--- src/rtl/i2c_pkg.sv ---
`default_nettype none
// +--------------------------------------------------------------------+
// | i2c_pkg -- shared FSM states and register map for i2c_disp_target   |
// | Revision: 1.0                                                      |
// +--------------------------------------------------------------------+
package i2c_pkg;

  typedef enum logic [3:0] {
    ST_IDLE      = 4'd0,
    ST_ADDR      = 4'd1,
    ST_ACK_ADDR  = 4'd2,
    ST_PTR       = 4'd3,
    ST_ACK_PTR   = 4'd4,
    ST_WDATA     = 4'd5,
    ST_ACK_WDATA = 4'd6,
    ST_RDATA     = 4'd7,
    ST_RACK      = 4'd8,
    ST_IGNORE    = 4'd9
  } state_e;

  localparam logic [1:0] REG_DATA_LO = 2'd0;
  localparam logic [1:0] REG_DATA_HI = 2'd1;
  localparam logic [1:0] REG_CTRL    = 2'd2;
  localparam logic [1:0] REG_ID      = 2'd3;

  localparam logic [6:0] DEFAULT_DEV_ADDR = 7'h38;

endpackage
`default_nettype wire

--- src/rtl/i2c_line_filter.sv ---
`default_nettype none
// +--------------------------------------------------------------------+
// | i2c_line_filter -- 2-flop synchronizer plus N-sample glitch filter  |
// | Revision: 1.0                                                      |
// +--------------------------------------------------------------------+
module i2c_line_filter #(
  parameter int FILTER_LEN = 4
) (
  input  logic clk_i,
  input  logic reset_ni,
  input  logic line_i,
  output logic line_o
);

  localparam int CNT_W = $clog2(FILTER_LEN + 1);

  logic [1:0]       sync_q;
  logic             filt_q;
  logic [CNT_W-1:0] cnt_q;

  // Output flips only after FILTER_LEN consecutive samples disagree with it.
  always_ff @(posedge clk_i or negedge reset_ni) begin
    if (!reset_ni) begin
      sync_q <= 2'b11;
      filt_q <= 1'b1;
      cnt_q  <= '0;
    end else begin
      sync_q <= {sync_q[0], line_i};
      if (sync_q[1] == filt_q) begin
        cnt_q <= '0;
      end else if (cnt_q == CNT_W'(FILTER_LEN - 1)) begin
        filt_q <= sync_q[1];
        cnt_q  <= '0;
      end else begin
        cnt_q <= cnt_q + CNT_W'(1);
      end
    end
  end

  assign line_o = filt_q;

endmodule
`default_nettype wire

--- src/rtl/i2c_disp_target.sv ---
`default_nettype none
// +--------------------------------------------------------------------+
// | i2c_disp_target -- I2C target with 4-byte register file, display   |
// | word committed on STOP.                      Revision: 1.0         |
// +--------------------------------------------------------------------+
module i2c_disp_target
  import i2c_pkg::*;
#(
  parameter logic [6:0] DEV_ADDR   = DEFAULT_DEV_ADDR,
  parameter int         FILTER_LEN = 4,
  parameter logic [7:0] ID_VALUE   = 8'hA5
) (
  input  logic        clk_i,
  input  logic        reset_ni,
  input  logic        scl_i,
  input  logic        sda_i,
  output logic        sda_oe_o,
  output logic [15:0] data_o,
  output logic        enable_o,
  output logic        data_valid_o,
  output logic        busy_o
);

  logic scl_f, sda_f;

  i2c_line_filter #(.FILTER_LEN(FILTER_LEN)) u_scl_filt (
    .clk_i    (clk_i),
    .reset_ni (reset_ni),
    .line_i   (scl_i),
    .line_o   (scl_f)
  );

  i2c_line_filter #(.FILTER_LEN(FILTER_LEN)) u_sda_filt (
    .clk_i    (clk_i),
    .reset_ni (reset_ni),
    .line_i   (sda_i),
    .line_o   (sda_f)
  );

  state_e      state_q;
  logic        scl_q, sda_q;
  logic [3:0]  bit_cnt_q;
  logic [7:0]  shift_q;
  logic [1:0]  ptr_q;
  logic [7:0]  reg0_q, reg1_q, reg2_q;
  logic        mnack_q;
  logic        commit_pend_q;
  logic        sda_oe_q;
  logic [15:0] data_q;
  logic        dv_q;
  logic        busy_q;

  logic scl_rise, scl_fall, start_det, stop_det, byte_done;
  logic [7:0] rd_byte;

  assign scl_rise  = scl_f & ~scl_q;
  assign scl_fall  = ~scl_f & scl_q;
  assign start_det = scl_f & scl_q & sda_q & ~sda_f;
  assign stop_det  = scl_f & scl_q & ~sda_q & sda_f;
  assign byte_done = scl_fall && (bit_cnt_q == 4'd8);

  always_comb begin
    rd_byte = ID_VALUE;
    case (ptr_q)
      REG_DATA_LO: rd_byte = reg0_q;
      REG_DATA_HI: rd_byte = reg1_q;
      REG_CTRL:    rd_byte = reg2_q;
      REG_ID:      rd_byte = ID_VALUE;
      default:     rd_byte = ID_VALUE;
    endcase
  end

  always_ff @(posedge clk_i or negedge reset_ni) begin
    if (!reset_ni) begin
      state_q       <= ST_IDLE;
      scl_q         <= 1'b1;
      sda_q         <= 1'b1;
      bit_cnt_q     <= 4'd0;
      shift_q       <= 8'h00;
      ptr_q         <= 2'd0;
      reg0_q        <= 8'h00;
      reg1_q        <= 8'h00;
      reg2_q        <= 8'h00;
      mnack_q       <= 1'b0;
      commit_pend_q <= 1'b0;
      sda_oe_q      <= 1'b0;
      data_q        <= 16'h0000;
      dv_q          <= 1'b0;
      busy_q        <= 1'b0;
    end else begin
      scl_q <= scl_f;
      sda_q <= sda_f;
      dv_q  <= 1'b0;
      if (start_det) begin
        state_q   <= ST_ADDR;
        bit_cnt_q <= 4'd0;
        sda_oe_q  <= 1'b0;
      end else if (stop_det) begin
        state_q   <= ST_IDLE;
        bit_cnt_q <= 4'd0;
        sda_oe_q  <= 1'b0;
        busy_q    <= 1'b0;
        if (commit_pend_q) begin
          data_q        <= {reg1_q, reg0_q};
          dv_q          <= 1'b1;
          commit_pend_q <= 1'b0;
        end
      end else begin
        case (state_q)
          ST_ADDR, ST_PTR, ST_WDATA: begin
            if (scl_rise && (bit_cnt_q != 4'd8)) begin
              shift_q   <= {shift_q[6:0], sda_f};
              bit_cnt_q <= bit_cnt_q + 4'd1;
            end else if (byte_done) begin
              bit_cnt_q <= 4'd0;
              if (state_q == ST_ADDR) begin
                if (shift_q[7:1] == DEV_ADDR) begin
                  state_q  <= ST_ACK_ADDR;
                  sda_oe_q <= 1'b1;
                  busy_q   <= 1'b1;
                end else begin
                  state_q <= ST_IGNORE;
                end
              end else if (state_q == ST_PTR) begin
                ptr_q    <= shift_q[1:0];
                state_q  <= ST_ACK_PTR;
                sda_oe_q <= 1'b1;
              end else begin
                // Register is updated as the ACK starts; REG_ID writes are dropped.
                if (ptr_q == REG_DATA_LO) reg0_q <= shift_q;
                if (ptr_q == REG_DATA_HI) reg1_q <= shift_q;
                if (ptr_q == REG_CTRL)    reg2_q <= shift_q;
                if ((ptr_q == REG_DATA_LO) || (ptr_q == REG_DATA_HI))
                  commit_pend_q <= 1'b1;
                ptr_q    <= ptr_q + 2'd1;
                state_q  <= ST_ACK_WDATA;
                sda_oe_q <= 1'b1;
              end
            end
          end
          ST_ACK_ADDR: begin
            if (scl_fall) begin
              if (shift_q[0]) begin
                state_q   <= ST_RDATA;
                shift_q   <= rd_byte;
                sda_oe_q  <= ~rd_byte[7];
                bit_cnt_q <= 4'd0;
              end else begin
                state_q  <= ST_PTR;
                sda_oe_q <= 1'b0;
              end
            end
          end
          ST_ACK_PTR, ST_ACK_WDATA: begin
            if (scl_fall) begin
              state_q  <= ST_WDATA;
              sda_oe_q <= 1'b0;
            end
          end
          ST_RDATA: begin
            if (scl_rise) begin
              bit_cnt_q <= bit_cnt_q + 4'd1;
            end else if (scl_fall) begin
              if (bit_cnt_q == 4'd8) begin
                sda_oe_q  <= 1'b0;
                ptr_q     <= ptr_q + 2'd1;
                bit_cnt_q <= 4'd0;
                state_q   <= ST_RACK;
              end else begin
                shift_q  <= {shift_q[6:0], 1'b0};
                sda_oe_q <= ~shift_q[6];
              end
            end
          end
          ST_RACK: begin
            if (scl_rise) begin
              mnack_q <= sda_f;
            end else if (scl_fall) begin
              if (!mnack_q) begin
                state_q   <= ST_RDATA;
                shift_q   <= rd_byte;
                sda_oe_q  <= ~rd_byte[7];
                bit_cnt_q <= 4'd0;
              end else begin
                state_q <= ST_IGNORE;
              end
            end
          end
          default: ;
        endcase
      end
    end
  end

  assign sda_oe_o     = sda_oe_q;
  assign data_o       = data_q;
  assign enable_o     = reg2_q[0];
  assign data_valid_o = dv_q;
  assign busy_o       = busy_q;

endmodule
`default_nettype wire

--- config.mk ---
export PLATFORM = asap7
export DESIGN_NAME = i2c_disp_target
export DESIGN_NICKNAME = d
export VERILOG_FILES = /design/src/rtl/i2c_pkg.sv /design/src/rtl/i2c_line_filter.sv /design/src/rtl/i2c_disp_target.sv
export SDC_FILE = /design/constraint.sdc
export NUM_CORES = 1
export LEC_CHECK = 0
export ABC_AREA = 1
export CELL_PAD_IN_SITES_DETAIL_PLACEMENT = 0
export CELL_PAD_IN_SITES_GLOBAL_PLACEMENT = 1
export CORE_AREA = 1 1 17.1 12.5
export CORNER = TC
export CTS_BUF_LIST = BUFx8_ASAP7_75t_R
export DETAILED_ROUTE_END_ITERATION = 12
export DIE_AREA = 0 0 18.1 13.5
export DONT_BUFFER_PORTS = 1
export GPL_TIMING_DRIVEN = 0
export HOLD_SLACK_MARGIN = 15.0
export PLACE_DENSITY = 0.73
export SKIP_CTS_REPAIR_TIMING = 1
export SLEW_MARGIN = 40
export SYNTH_ARGS = -nofsm -noshare
export SYNTH_HDL_FRONTEND = slang
export SYNTH_SLANG_ARGS = --single-unit
export TNS_END_PERCENT = 5
--- constraint.sdc ---
# times in ps, capacitances in fF
create_clock -name clk_i -period 310 [get_ports clk_i]
set_clock_uncertainty 5 [all_clocks]
set_input_delay 15.5 -clock clk_i [delete_from_list [all_inputs] [get_ports clk_i]]
set_output_delay 15.5 -clock clk_i [all_outputs]
set_load 5 [all_outputs]
==> summary.txt, run 1 <==
Yosys
  – Flops & latches, synth: 77
  – Count of different cell masters after synthesis: 34
  – Post-synthesis sequential area ratio: 40.9%
  – Post-Syn Area per Cell: 0.140 um^2
  – Mapped cell area: 71.3 um^2
  – Synth top area cells: DFFASRHQNx1 (41%), NAND2x1 (8.2%), OAI21x1 (6.4%)
  – Ys Warns: 1
  – Yosys top cell by area: DFFASRHQNx1
  – Gate Count Post-Synth: 508
  – Top-area cell type share of the netlist area: 40.9%

Worst hold path
  – WHS Path Cells: 5
  – Min-Delay Startpoint: sda_i
  – Min-Delay Path Class: in -> reg
  – Min-Delay Endpoint: u_sda_filt.sync_q[0]

STA
  – Max_slew headroom: 63.1%
  – Final min period: 313 ps
  – RSZ-0062 raised after global routing: true
  – Slew Viols, Final: 0
  – Final period util: 101%
  – Setup ws final: -2.78 ps
  – Max Freq: 3200 MHz
  – Final Hold Vio Count: 0
  – Worst-Margin Slew: 118 ps
  – Endpoints failing setup: 2

Critical path
  – Worst R2R End: state_q[1]
  – Worst Path Required: 341 ps
  – Crit Reg-Reg Startpoint: u_scl_filt.line_o
  – Critical Path Source: u_scl_filt.line_o
  – Worst path arrival time: 344 ps
  – CP Launch Type: flip-flop
  – Critical path class: reg -> reg
  – FF-to-FF setup slack: -3 ps
  – Worst path slowest cell: DFFASRHQNx1
  – Crit end category: flip-flop
  – FF-to-FF path depth: 9
  – Most used cell, CP: NOR2x1
  – CP cell instances: INVx6 > NOR2x1 > INVx3 > NOR2x1 > NOR2x1 > NOR2x1 > OAI21x1 > NOR2x1 > AOI21x1
  – CP max stage delay: 81 ps
  – Critical path fanouts, max: 5

Die
  – Die Footprint: 244 um^2
  – Die Width: 18.1 um
  – Initial Utilization: 39.2%
  – Core Rows: 42
  – CORE AREA: 182 um^2
  – I/O Pins: 24
  – Die height: 13.5 um

GRT
  – First-pass GRT wire length: 2260 um
  – Gr usage total: 7.31%
  – Total gr overflow: 0
  – Vias in the first global route: 4263
  – Largest net degree at the start of global routing: 78

Clock network
  – Clk root buf: BUFx8
  – CTS clock-pin slew for the worst setup and hold paths: 18 ps
  – Cts bufs inserted: 9
  – Clock Tree Buf Depth: 2
  – CTS H-tree depth: 3
  – Skew-Pair Late Insertion Delay: 55 ps
  – CTS tree: built
  – Clk sink count: 77

Run
  – Max-Cap Viols: 0

Place
  – Detail Placement HPWL: 1070 um
  – Cell Area, Placed: 77.1 um^2
  – Dpl ws: -32.7 ps
  – I/O Buffers: 0
  – Routability cong.: 0.581

Drt
  – Vias/cell: 6.61
  – Post-route DRC: 0
  – Routed vias: 4895
  – First-pass iteration count of the detailed router: 4
  – Iter 0 DRT Violations: 112
  – Detail Route Antenna Nets: 0
  – Detailed Route WL: 1460 um
  – Routed wire per std cell: 1.97 um

Layout
  – Area added between synthesis and finish: 19.7%
  – Most frequent cells in the layout: DFFASRHQNx1 (77), TIEHIx1 (77), INVx1 (67)
  – Final instance area: 85.3 um^2
  – NumNets Final: 655
  – Share of cells above drive strength 1: 24.8%
  – # diodes: 0
  – Fill cells: 921

Status
  – Status: finished with violations
  – Failing checks: setup timing

Pwr
  – PwrDens: 18200 nW/um^2
  – Leakage: 0.0645 uW
  – Max rail drop VDD: 5.62 mV
[stage by stage]
step | instances | power (uW) | hold WS, ps | utilization [%] | setup TNS [ps]
4_1_cts | 684 | 1410 | -70.6 | 43.7 | -930
3_3_place_gp | 668 | 1170 | -9.27 | 42.4 | -798
2_1_floorplan | 584 | 1090 | -16.2 | - | 0
5_1_grt | 740 | 1610 | 20.7 | 46.9 | -152
6_report | 740 | 1550 | 22.3 | 46.9 | -4.94
3_5_place_dp | 668 | 1180 | -9.40 | 42.4 | -904
[flip-flops by register name, summed over array words and instances (netlist names), 2 cells and up]
register,cells
u_sda_filt.cnt_q,3
reg1_q,8
u_sda_filt.sync_q,2
u_scl_filt.sync_q,2
bit_cnt_q,4
data_o,16
reg0_q,8
shift_q,8
u_scl_filt.cnt_q,3
state_q,4
ptr_q,2
reg2_q,8
[per-layer routing]
layer	global-route usage (%)	up-vias	wire [um]
M5	1.32	0	23
M7	0	-	0
M6	0	0	0
M4	2.35	22	149
M1	-	1834	-
M3	12.1	252	628
M2	20.4	2787	655
[critical path, delay by kind of cell (launching register included)]
| kind | cells | cell delay (ps) |
|---|---|---|
| AOI/OAI and AO/OA | 2 | 44 |
| DFF | 1 | 81 |
| buffers and inverters | 2 | 44 |
| and+or+nand+nor | 5 | 116 |
[logic make-up (layout without fill, tap and decap cells)]
family / after synthesis / count (layout) / share of synthesized area, %
xor gates and xnor gates: 3 / 3 / 0.675
DFF: 77 / 77 / 40.9
and+or+nand+nor: 217 / 217 / 32.0
buffers and inverters: 94 / 166 / 7.87
other: 1 / 77 / 0.0613
AOI/OAI and AO/OA: 116 / 116 / 18.5
[synthesized netlist by cell type]
cell / count
TIEHIx1: 1
AOI21x1: 31
NAND3x1: 26
OA21x2: 12
DFFASRHQNx1: 77
AND2x2: 8
NOR2x2: 17
BUFx3: 1
INVx5: 1
INVx1: 67
AND3x1: 17
INVx6: 2
AND4x1: 1
AND2x4: 3
INVx8: 1
NAND2x2: 9
AO22x1: 1
AOI211x1: 2
NAND2x1: 67
NOR2x1: 50
AOI22x1: 2
OR2x2: 1
OA22x2: 1
AO21x1: 21
INVx3: 2
OAI22x1: 7
NAND3x2: 1
XOR2x2: 3
OR3x1: 16
BUFx2: 7
INVx2: 5
BUFx6f: 8
OR4x1: 1
OAI21x1: 39
[worst max-delay path by stage]
stage | cells past startpoint | slack, ps | to
after floorplan | 9 | 1 | shift_q[4]
final | 9 | -3 | state_q[1]
after CTS | 9 | -34 | shift_q[4]
after global placement | 9 | -31 | shift_q[4]
after detailed placement | 9 | -33 | shift_q[4]
after global routing | 9 | -10 | state_q[1]
[power breakdown]
group / switching, uW / internal (uW)
registers: 40.9 / 273
logic: 633 / 373
clock network: 119 / 110
total: 793 / 755
[area by class of cell]
cell class | count | area [um^2] | area share [%]
flip-flops and latches | 77 | 29.2 | 34.2
repair buffers | 56 | 5.16 | 6.05
plain buffers | 16 | 1.88 | 2.20
well taps | 84 | 2.45 | 2.87
clock buffers | 9 | 1.57 | 1.85
tie cells | 77 | 3.37 | 3.95
multi-input cells | 336 | 37.0 | 43.3
inverters | 78 | 3.89 | 4.56
clock inverters | 7 | 0.816 | 0.957
(Power assumes the default switching activity.)
==> run 2, diff against run 1 <==
--- a/config.mk
+++ b/config.mk
@@ -6,6 +6,7 @@
 export NUM_CORES = 1
 export LEC_CHECK = 0
 export ABC_AREA = 1
+export ABC_CLOCK_PERIOD_IN_PS = 310
 export CELL_PAD_IN_SITES_DETAIL_PLACEMENT = 0
 export CELL_PAD_IN_SITES_GLOBAL_PLACEMENT = 1
 export CORE_AREA = 1 1 17.1 12.5
@@ -16,9 +17,9 @@
 export DONT_BUFFER_PORTS = 1
 export GPL_TIMING_DRIVEN = 0
 export HOLD_SLACK_MARGIN = 15.0
-export PLACE_DENSITY = 0.73
+export PLACE_DENSITY = 0.75
 export SKIP_CTS_REPAIR_TIMING = 1
-export SLEW_MARGIN = 40
+export SLEW_MARGIN = 20
 export SYNTH_ARGS = -nofsm -noshare
 export SYNTH_HDL_FRONTEND = slang
 export SYNTH_SLANG_ARGS = --single-unit
==> summary.txt, run 2 (synthesized netlist as in run 1, its figures left out) <==
Status
  – Status: finished clean

Critical path
  – Worst Path Required: 343 ps
  – CP cell instances: INVx6 > NAND2x2 > AOI21x1 > INVx5 > OAI21x1 > NOR2x2 > NAND3x2 > NOR2x1 > NOR2x2
  – Worst path arrival time: 340 ps
  – Critical path class: reg -> reg
  – Crit end category: flip-flop
  – Worst path slowest cell: DFFASRHQNx1
  – Most used cell, CP: NOR2x2
  – Worst path bufs/invs: 2
  – CP Launch Type: flip-flop
  – Critical path fanouts, max: 7
  – CP max stage delay: 82 ps
  – Top delay family on crit path: simple AND/OR/NAND/NOR gates

STA
  – Final Hold Vio Count: 0
  – Endpoints failing setup: 0
  – Setup ws final: 3.34 ps
  – Setup TNS: 0 ps
  – Max Freq: 3260 MHz
  – RSZ-0062 raised after global routing: true
  – Final Hold Slack: 21.6 ps
  – Final period util: 98.9%
  – Max_slew headroom: 63.7%
  – Slew Viols, Final: 0
  – Worst-Margin Slew: 116 ps
  – Final min period: 307 ps

Layout
  – # diodes: 0
  – Share of cells above drive strength 1: 24.9%
  – Most frequent cells in the layout: DFFASRHQNx1 (77), TIEHIx1 (77), NAND2x1 (66)
  – NumNets Final: 658
  – Area added between synthesis and finish: 19.4%
  – Final instance area: 85.1 um^2
  – Max reg flops: 16

Drt
  – Detailed Route WL: 1440 um
  – Detail Route Antenna Nets: 0
  – WL M4: 160 um
  – Routed wire per std cell: 1.93 um
  – Vias/cell: 6.50
  – Iter 0 DRT Violations: 96
  – Routed vias: 4826
  – M3 wire len: 609 um
  – First-pass iteration count of the detailed router: 4
  – Post-route DRC: 0
  – DRT M2 WL: 641 um

GRT
  – Total gr overflow: 0
  – Largest net degree at the start of global routing: 78
  – First-pass GRT wire length: 2230 um
  – Vias in the first global route: 4230
  – Gr usage total: 7.31%

Worst hold path
  – Min-Delay Path Class: in -> reg

Clock network
  – Clk sink count: 77
  – Clock Tree Buf Depth: 2
  – Skew-Pair Late Insertion Delay: 57 ps
  – Cts bufs inserted: 9
  – CTS tree: built
  – CTS H-tree depth: 3
  – Clk root buf: BUFx8
  – CTS clock-pin slew for the worst setup and hold paths: 18 ps

Die
  – Die Width: 18.1 um
  – Initial Utilization: 39.2%
  – Die height: 13.5 um
  – Die Footprint: 244 um^2
  – Core Rows: 42
  – I/O Pins: 24
  – CORE AREA: 182 um^2

Place
  – Dpl ws: -34.9 ps
  – Detail Placement HPWL: 1070 um
  – Cell Area, Placed: 77.1 um^2
  – Routability cong.: 0.562
  – I/O Buffers: 0

Pwr
  – Leakage: 0.0640 uW
  – Max rail drop VDD: 6.23 mV
  – Tot Pwr: 1550 uW
  – PwrDens: 18200 nW/um^2

Run
  – Max-Cap Viols: 0
## run 2: cell count changes in the layout (fill, tap and decap cells not counted)
| cell | previous run | this run |
|---|---|---|
| NOR2x2 | 23 | 21 |
| NOR2x1 | 44 | 46 |
| NAND2x2 | 12 | 10 |
| INVx4 | 2 | 0 |
| INVx3 | 4 | 5 |
| BUFx6f | 14 | 11 |
| NAND2x1 | 64 | 66 |
| BUFx3 | 36 | 43 |
| INVx2 | 5 | 8 |
| INVx1 | 67 | 65 |
| BUFx4f | 1 | 0 |
## run 2: per-stage QoR
step / util (%) / instances
floorplan: - / 584
global placement: 42.4 / 668
detailed placement: 42.4 / 668
CTS: 43.7 / 684
global route: 46.8 / 743
finish: 46.8 / 743
## run 2: worst paths after layout
| check | from | to | slack, ps | cells past startpoint |
|---|---|---|---|---|
| min in group asynchronous | reset_ni | data_valid_o | 29 | 5 |
| setup reg to reg | u_scl_filt.line_o | shift_q[6] | 3 | 9 |
| setup / recovery | u_scl_filt.line_o | shift_q[6] | 3 | 9 |
| max in group asynchronous | reset_ni | shift_q[7] | 229 | 5 |
| hold reg to reg | u_scl_filt.sync_q[0] | u_scl_filt.sync_q[1] | 43 | 1 |
| hold / removal | sda_i | u_sda_filt.sync_q[0] | 22 | 5 |
## run 2: final cells by class
type | instances | area [um^2]
multi-input combinational | 336 | 36.7
tap | 84 | 2.45
tie | 77 | 3.37
buffer | 16 | 1.79
inverter | 78 | 3.89
clock buffer | 9 | 1.57
fill | 890 | 96.8
sequential | 77 | 29.2
clock inverter | 7 | 0.802
timing repair buffer | 59 | 5.31
## run 2: power by group
group	internal [uW]	leakage, uW	switching [uW]	total (uW)
Clock	109	0.00283	119	229
Sequential	273	0.0118	39.6	312
Combinational	374	0.0494	631	1010
Total	756	0.0640	790	1550
## run 2: tightest hold or removal path: cells and delay by family
kind / cells / cell delay [ps]
buffers and inverters: 5 / 83
## run 2: layer usage
layer	share of wire (%)	track usage [%]	up-vias
M7	0	0	-
M6	0	0	0
M5	1.7	1.51	0
M4	11	3.22	28
M3	42	12.1	270
M2	45	19.4	2688
M1	-	-	1840
==> run 3, diff against run 2 <==
--- a/config.mk
+++ b/config.mk
@@ -18,6 +18,7 @@
 export GPL_TIMING_DRIVEN = 0
 export HOLD_SLACK_MARGIN = 15.0
 export PLACE_DENSITY = 0.75
+export RECOVER_POWER = 25
 export SKIP_CTS_REPAIR_TIMING = 1
 export SLEW_MARGIN = 20
 export SYNTH_ARGS = -nofsm -noshare
==> summary.txt, run 3 (synthesized netlist as in run 1, its figures left out) <==
Drt
  – Detailed Route WL: 1450 um
  – Post-route DRC: 0
  – Vias/cell: 6.51
  – Iter 0 DRT Violations: 94
  – Routed vias: 4840
  – Detail Route Antenna Nets: 0
  – First-pass iteration count of the detailed router: 4
  – Routed wire per std cell: 1.95 um

Critical path
  – Critical path fanouts, max: 7
  – CP cell instances: BUFx6f > INVx2 > NAND2x2 > NOR2x1 > NOR2x2 > OAI21x1 > NOR2x2 > NAND3x2 > NOR2x1 > NOR2x2
  – Worst Path Required: 343 ps
  – Most used cell, CP: NOR2x2
  – Worst R2R End: shift_q[6]
  – FF-to-FF setup slack: 3 ps
  – Crit Reg-Reg Startpoint: state_q[0]
  – FF-to-FF path depth: 10
  – Worst path slowest cell: DFFASRHQNx1
  – Crit end category: flip-flop
  – Critical path class: reg -> reg
  – Worst path arrival time: 340 ps
  – CP max stage delay: 61 ps
  – Critical Path Source: state_q[0]
  – CP Launch Type: flip-flop
  – Worst setup path endpoint: shift_q[6]

GRT
  – Largest net degree at the start of global routing: 78
  – Vias in the first global route: 4230
  – First-pass GRT wire length: 2230 um
  – Total gr overflow: 0
  – Gr usage total: 7.31%

Pwr
  – Clock power share: 14.7%
  – Tot Pwr: 1550 uW
  – PwrDens: 18200 nW/um^2
  – Leakage: 0.0637 uW
  – Net switching share of the total power: 51.1%
  – Switching pwr: 790 uW
  – Combinational power share: 65.0%
  – Pint: 756 uW
  – Max rail drop VDD: 6.23 mV
  – Sequential share of power: 20.2%

Layout
  – Share of cells above drive strength 1: 24.9%
  – # diodes: 0
  – Max reg flops: 16
  – Most frequent cells in the layout: DFFASRHQNx1 (77), TIEHIx1 (77), NAND2x1 (66)
  – Fill cells: 892
  – Final non-filler cell total: 743
  – Area added between synthesis and finish: 19.1%
  – NumNets Final: 658
  – Area occupied by multi-input gates: 36.7 um^2
  – Sequential cell area: 29.2 um^2

Clock network
  – Skew-Pair Late Insertion Delay: 57 ps
  – Clock Tree Buf Depth: 2
  – Clk sink count: 77
  – CTS tree: built
  – Cts bufs inserted: 9
  – CTS clock-pin slew for the worst setup and hold paths: 18 ps
  – Clk root buf: BUFx8
  – CTS H-tree depth: 3

Place
  – I/O Buffers: 0
  – Routability cong.: 0.562
  – DP Cell Count: 668
  – Detail Placement HPWL: 1070 um

STA
  – Max Freq: 3260 MHz
  – Endpoints failing setup: 0
  – Final period util: 99.0%
  – RSZ-0062 raised after global routing: true
  – Final Hold Vio Count: 0
  – Slew Viols, Final: 70
  – Max_slew headroom: -28.7%
  – Worst-Margin Slew: 412 ps
  – Final min period: 307 ps

Worst hold path
  – Min-Delay Path Class: in -> reg

Status
  – Status: finished with violations
  – Failing checks: slew limit

Die
  – Die Footprint: 244 um^2
  – Die height: 13.5 um
  – CORE AREA: 182 um^2
  – I/O Pins: 24
  – Initial Utilization: 39.2%
  – Core Rows: 42
  – Die Width: 18.1 um

Run
  – Max-Cap Viols: 0
-- run 3: changes by cell type in the layout (fill, tap and decap cells not counted) --
cell,delta
BUFx2,+1
BUFx8,-2
BUFx4,+1
-- run 3: metrics by stage --
step                      worst slack [ps]  hold slack (ps)  instance area, um^2  utilization [%]  TNS (ps)
after CTS                            -36.8            -71.8                 79.4             43.7      -917
final                                 3.15             21.9                 84.9             46.7         0
after detailed placement             -34.9            -9.43                 77.1             42.4      -869
after global placement               -32.8            -9.37                 77.1             42.4      -827
after global routing                 -8.39             20.6                 84.9             46.7      -103
after floorplan                       1.32            -16.2                 74.6                -         0
-- run 3: worst min path at each step --
stage / from / endpoint / cells past startpoint
after floorplan: reset_ni / scl_q / 0
after global placement: reset_ni / data_valid_o / 0
after detailed placement: reset_ni / data_valid_o / 0
after CTS: reset_ni / data_valid_o / 0
after global routing: sda_i / u_sda_filt.sync_q[0] / 5
final: sda_i / u_sda_filt.sync_q[0] / 5
-- run 3: routing by layer --
metal | share of wire [%] | track usage, % | wire, um | vias to the layer above
M3 | 43 | 12.1 | 620 | 285
M2 | 44 | 19.4 | 631 | 2688
M5 | 1.8 | 1.51 | 26 | 0
M1 | - | - | - | 1840
M4 | 12 | 3.22 | 168 | 27
M6 | 0 | 0 | 0 | 0
M7 | 0 | 0 | 0 | -
-- run 3: worst max-delay path: cells and delay by family (launching register included) --
family / cells / cell delay (ps)
simple gates: 7 / 148
flops: 1 / 61
buf+inv: 2 / 44
compound gates: 1 / 25
-- run 3: power groups by stage --
| stage | clock [uW] | sequential [uW] | combinational (uW) |
|---|---|---|---|
| 2_1_floorplan | 0 | 325 | 762 |
| 3_3_place_gp | 0 | 332 | 841 |
| 3_5_place_dp | 0 | 334 | 848 |
| 4_1_cts | 233 | 328 | 850 |
| 5_1_grt | 243 | 315 | 1050 |
| 6_report | 228 | 313 | 1000 |
-- run 3: final cells by class --
class                      instances  share of cell area, %
multi-input combinational        336                   43.3
timing repair buffer              59                   6.04
clock inverter                     7                  0.944
sequential                        77                   34.4
clock buffer                       9                   1.85
tie                               77                   3.96
buffer                            16                   2.11
tap                               84                   2.88
inverter                          78                   4.58
